File: config.mk
export PLATFORM = asap7
export DESIGN_NAME = instr_encoder_loader
export DESIGN_NICKNAME = d
export VERILOG_FILES = /design/src/rtl/mips_isa_pkg.sv /design/src/rtl/instr_encoder_loader_pack.sv /design/src/rtl/instr_encoder_loader.sv
export SDC_FILE = /design/constraint.sdc
export NUM_CORES = 1
export LEC_CHECK = 0
export BUFFER_PORTS_ARGS = -buffer_cell BUFx4_ASAP7_75t_R
export CELL_PAD_IN_SITES_DETAIL_PLACEMENT = 2
export CELL_PAD_IN_SITES_GLOBAL_PLACEMENT = 2
export CORE_MARGIN = 1.5
export CORE_UTILIZATION = 28
export CORNER = WC
export CTS_CLUSTER_DIAMETER = 50
export DETAILED_ROUTE_END_ITERATION = 10
export GPL_ROUTABILITY_DRIVEN = 0
export PLACE_DENSITY_LB_ADDON = 0.1
export SYNTH_ARGS = -nofsm -noshare
export SYNTH_HDL_FRONTEND = slang
export SYNTH_SLANG_ARGS = --single-unit
File: constraint.sdc
# times in ps, capacitances in fF
create_clock -name clk -period 473 [get_ports clk]
set_clock_uncertainty 10 [all_clocks]
set_input_delay 118.25 -clock clk [delete_from_list [all_inputs] [get_ports clk]]
set_output_delay 118.25 -clock clk [all_outputs]
set_load 5 [all_outputs]
File: src/rtl/mips_isa_pkg.sv
// Shared MIPS ISA constants: opcode/funct maps, mnemonic codes and loader FSM states.
// Imported by the instruction encoder/loader and by the opcode control decoder.
package mips_isa_pkg;

  localparam logic [5:0] opR    = 6'h00;
  localparam logic [5:0] opJ    = 6'h02;
  localparam logic [5:0] opJal  = 6'h03;
  localparam logic [5:0] opBeq  = 6'h04;
  localparam logic [5:0] opBne  = 6'h05;
  localparam logic [5:0] opAddi = 6'h08;
  localparam logic [5:0] opAndi = 6'h0c;
  localparam logic [5:0] opOri  = 6'h0d;
  localparam logic [5:0] opLui  = 6'h0f;
  localparam logic [5:0] opLw   = 6'h23;
  localparam logic [5:0] opSw   = 6'h2b;

  localparam logic [5:0] functSll = 6'h00;
  localparam logic [5:0] functSrl = 6'h02;
  localparam logic [5:0] functJr  = 6'h08;
  localparam logic [5:0] functAdd = 6'h20;
  localparam logic [5:0] functSub = 6'h22;
  localparam logic [5:0] functAnd = 6'h24;
  localparam logic [5:0] functOr  = 6'h25;
  localparam logic [5:0] functNor = 6'h27;

  typedef enum logic [4:0] {
    mnAdd  = 5'd0,  mnSub  = 5'd1,  mnAnd  = 5'd2,  mnOr   = 5'd3,
    mnNor  = 5'd4,  mnSll  = 5'd5,  mnSrl  = 5'd6,  mnJr   = 5'd7,
    mnAddi = 5'd8,  mnOri  = 5'd9,  mnAndi = 5'd10, mnLui  = 5'd11,
    mnLw   = 5'd12, mnSw   = 5'd13, mnBeq  = 5'd14, mnBne  = 5'd15,
    mnJ    = 5'd16, mnJal  = 5'd17
  } mnemT;

  typedef enum logic [1:0] {
    stateIdle = 2'd0,
    stateLoad = 2'd1,
    stateDone = 2'd2
  } loaderStateT;

  function automatic logic [31:0] rType(input logic [4:0] rs, input logic [4:0] rt,
                                        input logic [4:0] rd, input logic [4:0] shamt,
                                        input logic [5:0] funct);
    return {opR, rs, rt, rd, shamt, funct};
  endfunction

  function automatic logic [31:0] iType(input logic [5:0] op, input logic [4:0] rs,
                                        input logic [4:0] rt, input logic [15:0] imm);
    return {op, rs, rt, imm};
  endfunction

  function automatic logic [31:0] jType(input logic [5:0] op, input logic [25:0] target);
    return {op, target};
  endfunction

endpackage

File: src/rtl/instr_encoder_loader_pack.sv
// instr_pack: combinational packer from mnemonic plus fields to a 32-bit MIPS word.
// Illegal mnemonics produce a NOP (all zeros) and raise the illegal flag.
module instr_pack
  import mips_isa_pkg::*;
(
  input  logic [4:0]  mnem,
  input  logic [4:0]  rs,
  input  logic [4:0]  rt,
  input  logic [4:0]  rd,
  input  logic [4:0]  shamt,
  input  logic [15:0] imm,
  input  logic [25:0] target,
  output logic [31:0] word,
  output logic        illegal
);

  // NOTE: every always_comb output gets a default first so no path infers a latch.
  always_comb begin
    word    = '0;
    illegal = 1'b0;
    case (mnem)
      mnAdd:  word = rType(rs, rt, rd, shamt, functAdd);
      mnSub:  word = rType(rs, rt, rd, shamt, functSub);
      mnAnd:  word = rType(rs, rt, rd, shamt, functAnd);
      mnOr:   word = rType(rs, rt, rd, shamt, functOr);
      mnNor:  word = rType(rs, rt, rd, shamt, functNor);
      mnSll:  word = rType(rs, rt, rd, shamt, functSll);
      mnSrl:  word = rType(rs, rt, rd, shamt, functSrl);
      mnJr:   word = rType(rs, rt, rd, shamt, functJr);
      mnAddi: word = iType(opAddi, rs, rt, imm);
      mnOri:  word = iType(opOri, rs, rt, imm);
      mnAndi: word = iType(opAndi, rs, rt, imm);
      mnLui:  word = iType(opLui, 5'd0, rt, imm);
      mnLw:   word = iType(opLw, rs, rt, imm);
      mnSw:   word = iType(opSw, rs, rt, imm);
      mnBeq:  word = iType(opBeq, rs, rt, imm);
      mnBne:  word = iType(opBne, rs, rt, imm);
      mnJ:    word = jType(opJ, target);
      mnJal:  word = jType(opJal, target);
      default: illegal = 1'b1;
    endcase
  end

endmodule

File: src/rtl/instr_encoder_loader.sv
// Streams symbolic instructions into instruction memory as packed MIPS words.
// Optional running XOR checksum of written words is enabled by LOADER_CHECKSUM_EN.
module instr_encoder_loader
  import mips_isa_pkg::*;
#(
  parameter int ADDR_W = 8,
  parameter int DEPTH  = 256
) (
  input  logic              clk,
  input  logic              reset,
  input  logic              start,
  input  logic              in_valid,
  output logic              in_ready,
  input  logic              in_last,
  input  logic [4:0]        mnem,
  input  logic [4:0]        rs,
  input  logic [4:0]        rt,
  input  logic [4:0]        rd,
  input  logic [4:0]        shamt,
  input  logic [15:0]       imm,
  input  logic [25:0]       target,
  output logic              mem_we,
  output logic [ADDR_W-1:0] mem_addr,
  output logic [31:0]       mem_wdata,
  output logic [ADDR_W:0]   word_count,
  output logic              done,
  output logic              illegal,
  output logic              full_err,
  output logic [31:0]       checksum
);

  localparam logic [ADDR_W:0] depthCount = (ADDR_W+1)'(DEPTH);

  loaderStateT     state, nextState;
  logic            accept;
  logic            sessionFull;
  logic [ADDR_W:0] countInc;
  logic [31:0]     packWord;
  logic            packIllegal;

  instr_pack u_pack (
    .mnem    (mnem),
    .rs      (rs),
    .rt      (rt),
    .rd      (rd),
    .shamt   (shamt),
    .imm     (imm),
    .target  (target),
    .word    (packWord),
    .illegal (packIllegal)
  );

  assign in_ready    = (state == stateLoad);
  assign done        = (state == stateDone);
  // start wins over a same-cycle accept; that instruction is dropped.
  assign accept      = in_valid & in_ready & ~start;
  assign countInc    = word_count + 1'b1;
  assign sessionFull = (countInc == depthCount);

  // NOTE: sequential state uses non-blocking assignments so every flop samples pre-edge values.
  always_ff @(posedge clk) begin
    if (reset) state <= stateIdle;
    else       state <= nextState;
  end

  always_comb begin
    nextState = state;
    if (start)
      nextState = stateLoad;
    else if (accept && (in_last || sessionFull))
      nextState = stateDone;
  end

  // The write pointer is the low bits of word_count; both advance together.
  always_ff @(posedge clk) begin
    if (reset) begin
      mem_we     <= 1'b0;
      mem_addr   <= '0;
      mem_wdata  <= '0;
      word_count <= '0;
      illegal    <= 1'b0;
      full_err   <= 1'b0;
    end else begin
      mem_we <= accept;
      if (start) begin
        word_count <= '0;
        illegal    <= 1'b0;
        full_err   <= 1'b0;
      end else if (accept) begin
        mem_addr   <= word_count[ADDR_W-1:0];
        mem_wdata  <= packWord;
        word_count <= countInc;
        if (packIllegal)            illegal  <= 1'b1;
        if (sessionFull && !in_last) full_err <= 1'b1;
      end
    end
  end

`ifdef LOADER_CHECKSUM_EN
  always_ff @(posedge clk) begin
    if (reset || start) checksum <= '0;
    else if (mem_we)    checksum <= checksum ^ mem_wdata;
  end
`else
  assign checksum = '0;
`endif

endmodule

==> Word level (Yosys, flattened, before mapping) <==
Cells that the tools add are included.
{ "word_totals": {"regBits": 54, "wordCells": 47} }
{ "op_classes": {"muxes": 3, "bitwise": 4, "reduce_logical": 11, "n_addsub": 1, "eq_ne": 20} }
{ "ops": {"columns": ["op", "count"], "rows": [
  ["case mux 32 bit (18 select lines)", 1],
  ["equality test 5 x 4 -> 1 bit (second input constant)", 8],
  ["equality test 5 x 3 -> 1 bit (second input constant)", 4],
  ["OR reduction 18 bit", 1],
  ["equality test 5 x 2 -> 1 bit (second input constant)", 2],
  ["equality test 5 bit (second input constant)", 2],
  ["adder 9 x 1 -> 9 bit (second input constant)", 1],
  ["equality test 9 bit (second input constant)", 1],
  ["AND reduction 2 bit", 3],
  ["equality test 5 x 1 -> 1 bit (second input constant)", 1],
  ["logical NOT 5 bit", 1],
  ["AND 1 bit", 2],
  ["equality test 2 x 1 -> 1 bit (second input constant)", 1],
  ["equality test 2 bit (second input constant)", 1],
  ["logical AND 1 bit", 2],
  ["two-way mux 1 bit", 2],
  ["inverter 1 bit", 2],
  ["nonzero test 2 bit", 1],
  ["OR reduction 2 bit", 1],
  ["logical NOT 1 bit", 1],
  ["logical OR 1 bit", 1]
]} }

==> Depth between registers and ports, before layout <==
Gate-level depths: netlist (run 1).
{ "logic_depth": {"depth_word": 6, "ltp_mapped": 7, "depth_no_buf": 4} }

==> Hierarchy <==
A second synthesis (run 1) with hierarchy kept.
{ "unflattened": {"cells_unflattened": 417, "area_unflattened_um2": 48.012} }
{ "by_module_without_submodules": {"columns": ["module", "cells_per_inst", "instances", "area_each_um2"], "rows": [
  ["instr_encoder_loader", 327, 1, 38.170],
  ["instr_pack", 90, 1, 9.842]
]} }

==> Least setup slack after synthesis (run 1) <==
No wires, ideal clock.
{ "synth_path": {"kind": "input -> register", "from": "input mnem[2]", "to": "register mem_wdata[7]", "t_arrival_ps": 371.6, "setup_slack_ps": 64.1, "cell_stages": 7, "t_required_ps": 435.7, "path_cell_list": "BUFx6f -> NOR2x2 -> AND3x2 -> BUFx3 -> AO221x1 -> OA211x2 -> BUFx3"} }
{ "synth_via": {"elab_chain_cells": 2} }
{ "synth_lines": {"columns": ["item", "line_no", "rtl"], "rows": [
  ["start: declaration", "instr_encoder_loader.sv:15", "input logic [4:0] mnem,"],
  ["equality test 5 bit, or another cell as far along", "instr_encoder_loader_pack.sv:21", "case (mnem)"],
  ["case mux 32 bit (18 select lines) *", "instr_encoder_loader_pack.sv:21", null],
  ["end signal: assignment", "instr_encoder_loader.sv:91", "mem_wdata <= packWord;"],
  ["end: declaration", "instr_encoder_loader.sv:24", "output logic [31:0] mem_wdata,"]
]} }
Mark *: on every way between the ends. The rest lies on a longest branch, timed or not.
A chain may end at the register's enable or synchronous reset.

==> Worst setup path in the final report (run 1) <==
{ "layout_path": {"from": "register state[0]", "to": "output in_ready"} }
{ "layout_via": {"elab_chain_cells": 1} }
{ "layout_lines": {"columns": ["item", "line_no", "rtl"], "rows": [
  ["start: declaration", "instr_encoder_loader.sv:34", "loaderStateT state, nextState;"],
  ["start signal: assignment", "instr_encoder_loader.sv:62", "if (reset) state <= stateIdle;"],
  ["start signal: assignment", "instr_encoder_loader.sv:63", "else state <= nextState;"],
  ["equality test 2 x 1 -> 1 bit", "instr_encoder_loader.sv:53", "assign in_ready = (state == stateLoad);"],
  ["end: declaration", "instr_encoder_loader.sv:13", "output logic in_ready,"]
]} }
No other way between the ends.

==> results by group, run 1 <==
Floorplanning
  – Die area: 244 µm²
  – Die Y-Extent: 15.6 µm
  – Standard-cell rows: 46
  – Die Width: 15.6 µm
  – Initial Utilization: 28.5%
  – Top Ports: 158
  – Core area: 156 µm²

Synth
  – Predominant post-synthesis flop cell: DFFHQNx1
  – Register area share after synthesis: 34.7%
  – Post-synth ARST share: 0%
  – Post-synth top area share: 34.7%
  – Avg Cell Area, Syn: 0.116 µm²
  – Ys Warns: 1
  – Synthesized area: 44.5 µm²
  – Area contributors post-synth: DFFHQNx1 (35%), BUFx2 (11%), OA211x2 (9.7%)
  – Most common cell in the netlist: BUFx2
  – Number of synthesized register bits: 53
  – Top post-synthesis cells by count: BUFx2 (65), INVx1 (61), DFFHQNx1 (53)
  – Netlist cell types: 32
  – Syn Inst Count: 382
  – Synth area leader: DFFHQNx1

Routing
  – ANT nets after route: 0
  – Avg Vias per Cell: 6.35
  – DRT Pass-1 Iters: 4
  – Starting DRT DRC Count: 76
  – Routed wire length: 1.31 mm
  – Total number of vias: 3528
  – DR WL/cell: 2.35 µm
  – DRC Markers: 0

Worst setup path
  – Critical path fanouts, max: 5
  – Critical Path End Type: primary output
  – R2R cell count: 5
  – Crit path kind: reg2out
  – Setup slack, reg-to-reg: 88 ps
  – CP max-delay cell: DFFHQNx1
  – CP peak stage delay: 106 ps
  – Critical Path RT: 345 ps
  – CP delay by family, top: flip-flops
  – CP Launch Type: flop
  – Worst reg2reg path startpoint: state[1]
  – CP cell instances: INVx1 -> AND2x2 -> BUFx4
  – Critical path data arrival time: 312 ps
  – CP bufs+invs: 2
  – Reg2reg end: mem_wdata[26]

Timing
  – Fin. Hold Viols: 0
  – Post-route minimum period: 440 ps
  – Least-Margin Pin Slew: 134 ps
  – Final setup fails: 0
  – Max-slew violations: 0
  – Max Fclk: 2270 MHz
  – WHS: 44.0 ps
  – Sum Neg Setup Slack: 0 ps
  – Final cycle utilization of the critical path: 93.0%
  – Final WS setup: 33.2 ps
  – Max-slew headroom: 58.0%
  – Unrepaired setup endpoints after global routing: no

Clock network
  – CTS Buf Count: 5
  – Latest clock arrival within the worst-skew pair: 88 ps
  – Post-CTS sizing: 0
  – Clk sinks: 53
  – Root Buffer: BUFx4
  – Post-CTS Setup Bufs: 0
  – Clk pin slew, worst setup/hold paths: 47 ps
  – Bufs on Longest Clock Path: 2
  – Hold-fix buffers, CTS: 0
  – H-tree depth: 2
  – CTS tree: done

Pwr
  – VDD IR max: 1.09 mV
  – Power Total: 0.227 mW
  – Lkg Pwr: 801 nW
  – Power Density: 4060 nW/µm²

GRT
  – Total track usage: 6.40%
  – Pin count of the biggest net entering global routing: 38
  – Vias in the first global route: 3566
  – Grt ovf: 0
  – First-pass GRT wire length: 1.96 mm

Status
  – Status: finished, final reports clean

Cells and area
  – Fin nets: 535
  – Layout fillers: 1007
  – Sequential Area: 15.5 µm²
  – Diodes inserted: 0
  – Share of layout cells above drive strength 1: 47.8%
  – Area of the multi-input gates: 19.0 µm²
  – Area Growth Syn to Fin: 25.3%
  – Post-route cell area: 55.8 µm²

Placement
  – Port Buf Inserts: 124
  – Place WS: 38.3 ps
  – DP Area: 54.9 µm²
  – Dpl hpwl: 1.02 mm

Min path
  – Hold path depth: 2
  – WHS Endpoint: mem_addr[0]
  – Worst Hold Launch: reset
  – Hold Crit Class: in2reg

Run
  – Max_cap viols: 0
[layout make-up]
class                           count  share of cell area (%)
Tap cell                           92                    4.81
Sequential cell                    53                    27.7
Clock buffer                        6                    1.28
Inverter                           62                    4.92
Tie cell                           33                    2.59
Clock inverter                      2                   0.261
Timing Repair Buffer              134                    24.3
Multi-Input combinational cell    174                    34.1
[report_power, final]
group	switching, mW	internal, mW	total (mW)
registers	0.00150	0.109	0.110
clock network	0.0359	0.0235	0.0594
logic	0.0294	0.0266	0.0567
total	0.0669	0.159	0.227
[stage by stage]
stage                     instances  utilization (%)
after detailed placement        548             35.1
final                           556             35.7
after CTS                       556             35.7
after global routing            556             35.7
after global placement          548             35.1
after floorplan                 414                -
[registers in the layout, indices dropped and copies added (netlist names)]
name	flops
full_err	1
mem_we	1
state	2
illegal	1
word_count	9
mem_addr	8
mem_wdata	31
[layout by cell type (no fill, tap or decap), drive strengths merged, types with 2 or more instances in the layout]
cell type | netlist | final
BUF | 92 | 140
INV | 62 | 64
DFFHQN | 53 | 53
OA211 | 37 | 37
TIELO | 1 | 33
AO21 | 23 | 23
AO221 | 23 | 23
AND2 | 19 | 19
OA21 | 14 | 14
AND4 | 9 | 9
NAND2 | 9 | 9
OR3 | 7 | 7
NOR2 | 7 | 7
AND3 | 6 | 6
OR4 | 4 | 4
AO32 | 2 | 2
OA31 | 2 | 2
OR2 | 2 | 2
AND5 | 2 | 2
OAI21 | 2 | 2
[worst register-to-register path, stage by stage, from the launching register on]
cell and delay (ps):
DFFHQNx1 104, INVx2 26, OR4x1 68, BUFx6f 49, OR4x1 70, OA211x2 54
[how the worst max path moves through the flow]
stage | start | endpoint | cells past startpoint
floorplan | mnem[2] | mem_wdata[7] | 7
global placement | mnem[3] | mem_wdata[10] | 5
detailed placement | mnem[3] | mem_wdata[10] | 5
CTS | state[0] | in_ready | 3
global route | state[0] | in_ready | 3
finish | state[0] | in_ready | 3
[cell families after synthesis]
family | count (synthesis) | synth area share, %
compound gates | 107 | 28.6
xor+xnor | 1 | 0.360
buf+inv | 154 | 22.4
flops | 53 | 34.7
other cells | 1 | 0.0983
simple gates | 66 | 13.8
[per-layer routing]
layer / track usage, % / vias to the layer above / wire length [µm]
M2: 13.7 / 1843 / 543
M3: 11.8 / 214 / 551
M7: 0 / - / 0
M4: 2.85 / 104 / 109
M5: 3.04 / 0 / 102
M1: - / 1367 / -
M6: 0 / 0 / 0
Power figures use the tool's default switching activity.
==> inputs of run 2 (changes only) <==
- MAX_ROUTING_LAYER: not set -> M5
==> run 2 against run 1 <==
  * Sequential share of layout area unchanged
  * Final cell count unchanged
  * Combinational power about the same
  * Power decreased by 0.27%
  * Wire length increased by 0.23%
  * Via count decreased by 0.31%
  * Critical path type unchanged
  * Critical endpoint unchanged
==> results by group, run 2 (synthesis results as in run 1) <==
Status
  – Status: finished, final reports clean

Placement
  – Place WS: 39.2 ps (+0.842 ps)
  – Dpl hpwl: 1.02 mm (about the same)
  – Port Buf Inserts: 124 (unchanged)

Routing
  – Total number of vias: 3517 (-0.31%)
  – ANT nets after route: 0 (unchanged)
  – M3 Wirelength: 536 µm (-2.7%)
  – Avg Vias per Cell: 6.33 (-0.31%)
  – DR WL/cell: 2.35 µm (+0.23%)
  – Routed wire length: 1.31 mm (+0.23%)
  – DRC Markers: 0 (unchanged)
  – Starting DRT DRC Count: 87 (+14%)
  – Routed wl M4: 114 µm (+4.6%)
  – M2 wire length: 529 µm (-2.6%)
  – Max layer used: M5
  – DRT Pass-1 Iters: 4 (unchanged)

Cells and area
  – Commonest cells after routing, fill and taps aside: BUFx4 (129), INVx1 (60), DFFHQNx1 (53)
  – Commonest non-fill, non-tap cell in the layout: BUFx4
  – Max reg flops: 31 (unchanged)
  – Diodes inserted: 0 (unchanged)
  – Area Growth Syn to Fin: 25.3% (unchanged)
  – Reg with most FFs: mem_wdata
  – Fin nets: 535 (unchanged)
  – Share of layout cells above drive strength 1: 47.8% (unchanged)
  – Biggest regs: mem_wdata x31, word_count x9, mem_addr x8

Pwr
  – Lkg Pwr: 801 nW (unchanged)
  – Power Density: 4050 nW/µm² (-0.27%)
  – VDD IR max: 1.01 mV (-7.3%)

Worst setup path
  – Critical path fanouts, max: 5 (unchanged)
  – Critical Path RT: 345 ps (about the same)
  – Critical Path End Type: primary output
  – Crit path kind: reg2out
  – CP Launch Type: flop
  – Worst reg2reg path startpoint: state[1]
  – R2R cell count: 5 (unchanged)
  – Critical path data arrival time: 312 ps (about the same)
  – Reg2reg end: mem_wdata[16]
  – Setup slack, reg-to-reg: 91 ps (+3 ps)

Floorplanning
  – Core area: 156 µm² (unchanged)
  – Top Ports: 158 (unchanged)
  – Die Width: 15.6 µm (unchanged)
  – Initial Utilization: 28.5% (unchanged)
  – Die area: 244 µm² (unchanged)
  – Die Y-Extent: 15.6 µm (unchanged)
  – Standard-cell rows: 46 (unchanged)

GRT
  – Pin count of the biggest net entering global routing: 38 (unchanged)
  – Vias in the first global route: 3599 (+0.93%)
  – Total track usage: 8.33% (+1.9 points)
  – Grt ovf: 0 (unchanged)
  – First-pass GRT wire length: 1.95 mm (-0.36%)

Timing
  – Sum Neg Setup Slack: 0 ps (unchanged)
  – Final WS setup: 32.4 ps (-0.837 ps)
  – Final setup fails: 0 (unchanged)
  – Least-Margin Pin Slew: 131 ps (-2.95 ps)
  – Final cycle utilization of the critical path: 93.2% (+0.18 points)
  – Post-route minimum period: 441 ps (+0.837 ps)
  – Max-slew headroom: 58.9% (+0.92 points)
  – Max-slew violations: 0 (unchanged)
  – Max Fclk: 2270 MHz (-0.19%)
  – Unrepaired setup endpoints after global routing: no
  – Fin. Hold Viols: 0 (unchanged)

Clock network
  – Clk pin slew, worst setup/hold paths: 46 ps (about the same)
  – H-tree depth: 2 (unchanged)
  – Latest clock arrival within the worst-skew pair: 89 ps (about the same)
  – CTS tree: done
  – Post-CTS Setup Bufs: 0 (unchanged)
  – Post-CTS sizing: 0 (unchanged)
  – Root Buffer: BUFx4
  – Bufs on Longest Clock Path: 2 (unchanged)
  – CTS Buf Count: 5 (unchanged)
  – Clk sinks: 53 (unchanged)
  – Hold-fix buffers, CTS: 0 (unchanged)

Min path
  – Hold Crit Class: in2reg
  – Worst Hold Launch: reset
  – WHS Endpoint: mem_addr[0]
  – Hold path depth: 2 (unchanged)

Run
  – Max_cap viols: 0 (unchanged)
[run 2: cell counts in the layout (fill, tap and decap cells not counted)]
Identical to the previous run, type by type.
[run 2: report_power, final]
part	switching [mW]	internal (mW)	total, mW	leakage [nW]
Clock	0.0353	0.0235	0.0587	14.6
Sequential	0.00150	0.109	0.110	137
Combinational	0.0295	0.0266	0.0567	649
Total	0.0663	0.159	0.226	801
[run 2: how the worst max path moves through the flow]
stage / startpoint / end / slack [ps] / depth (start not counted)
floorplan: mnem[2] / mem_wdata[7] / 64 / 7
global placement: mnem[3] / mem_wdata[10] / 42 / 5
detailed placement: mnem[3] / mem_wdata[12] / 39 / 5
CTS: state[0] / in_ready / 32 / 3
global route: state[0] / in_ready / 16 / 3
finish: state[0] / in_ready / 32 / 3
[run 2: area by class of cell]
class	count	area, µm²
clock inverters	2	0.146
inverters	62	2.74
tie cells	33	1.44
flip-flops and latches	53	15.5
well taps	92	2.68
clock buffers	6	0.714
repair buffers	134	13.6
fillers	974	101
multi-input cells	174	19.0
[run 2: metal layers]
metal / GRT usage (%) / vias to the layer above
M7: - / -
M6: - / 0
M2: 13.9 / 1810
M3: 11.2 / 234
M5: 4.12 / 0
M4: 2.50 / 106
M1: - / 1367
[run 2: critical path, stage by stage, from the launching register on]
cell and delay [ps]:
DFFHQNx1 106, INVx1 31, AND2x2 39, BUFx4 48
[run 2: through the flow]
step | total power [mW] | std cells | utilization, % | hold slack, ps | area, µm²
3_5_place_dp | 0.172 | 548 | 35.1 | 77.3 | 54.9
2_1_floorplan | 0.157 | 414 | - | 71.8 | 45.9
4_1_cts | 0.229 | 556 | 35.7 | 40.8 | 55.8
5_1_grt | 0.234 | 556 | 35.7 | 38.8 | 55.8
6_report | 0.226 | 556 | 35.7 | 43.8 | 55.8
3_3_place_gp | 0.172 | 548 | 35.1 | 75.7 | 54.9
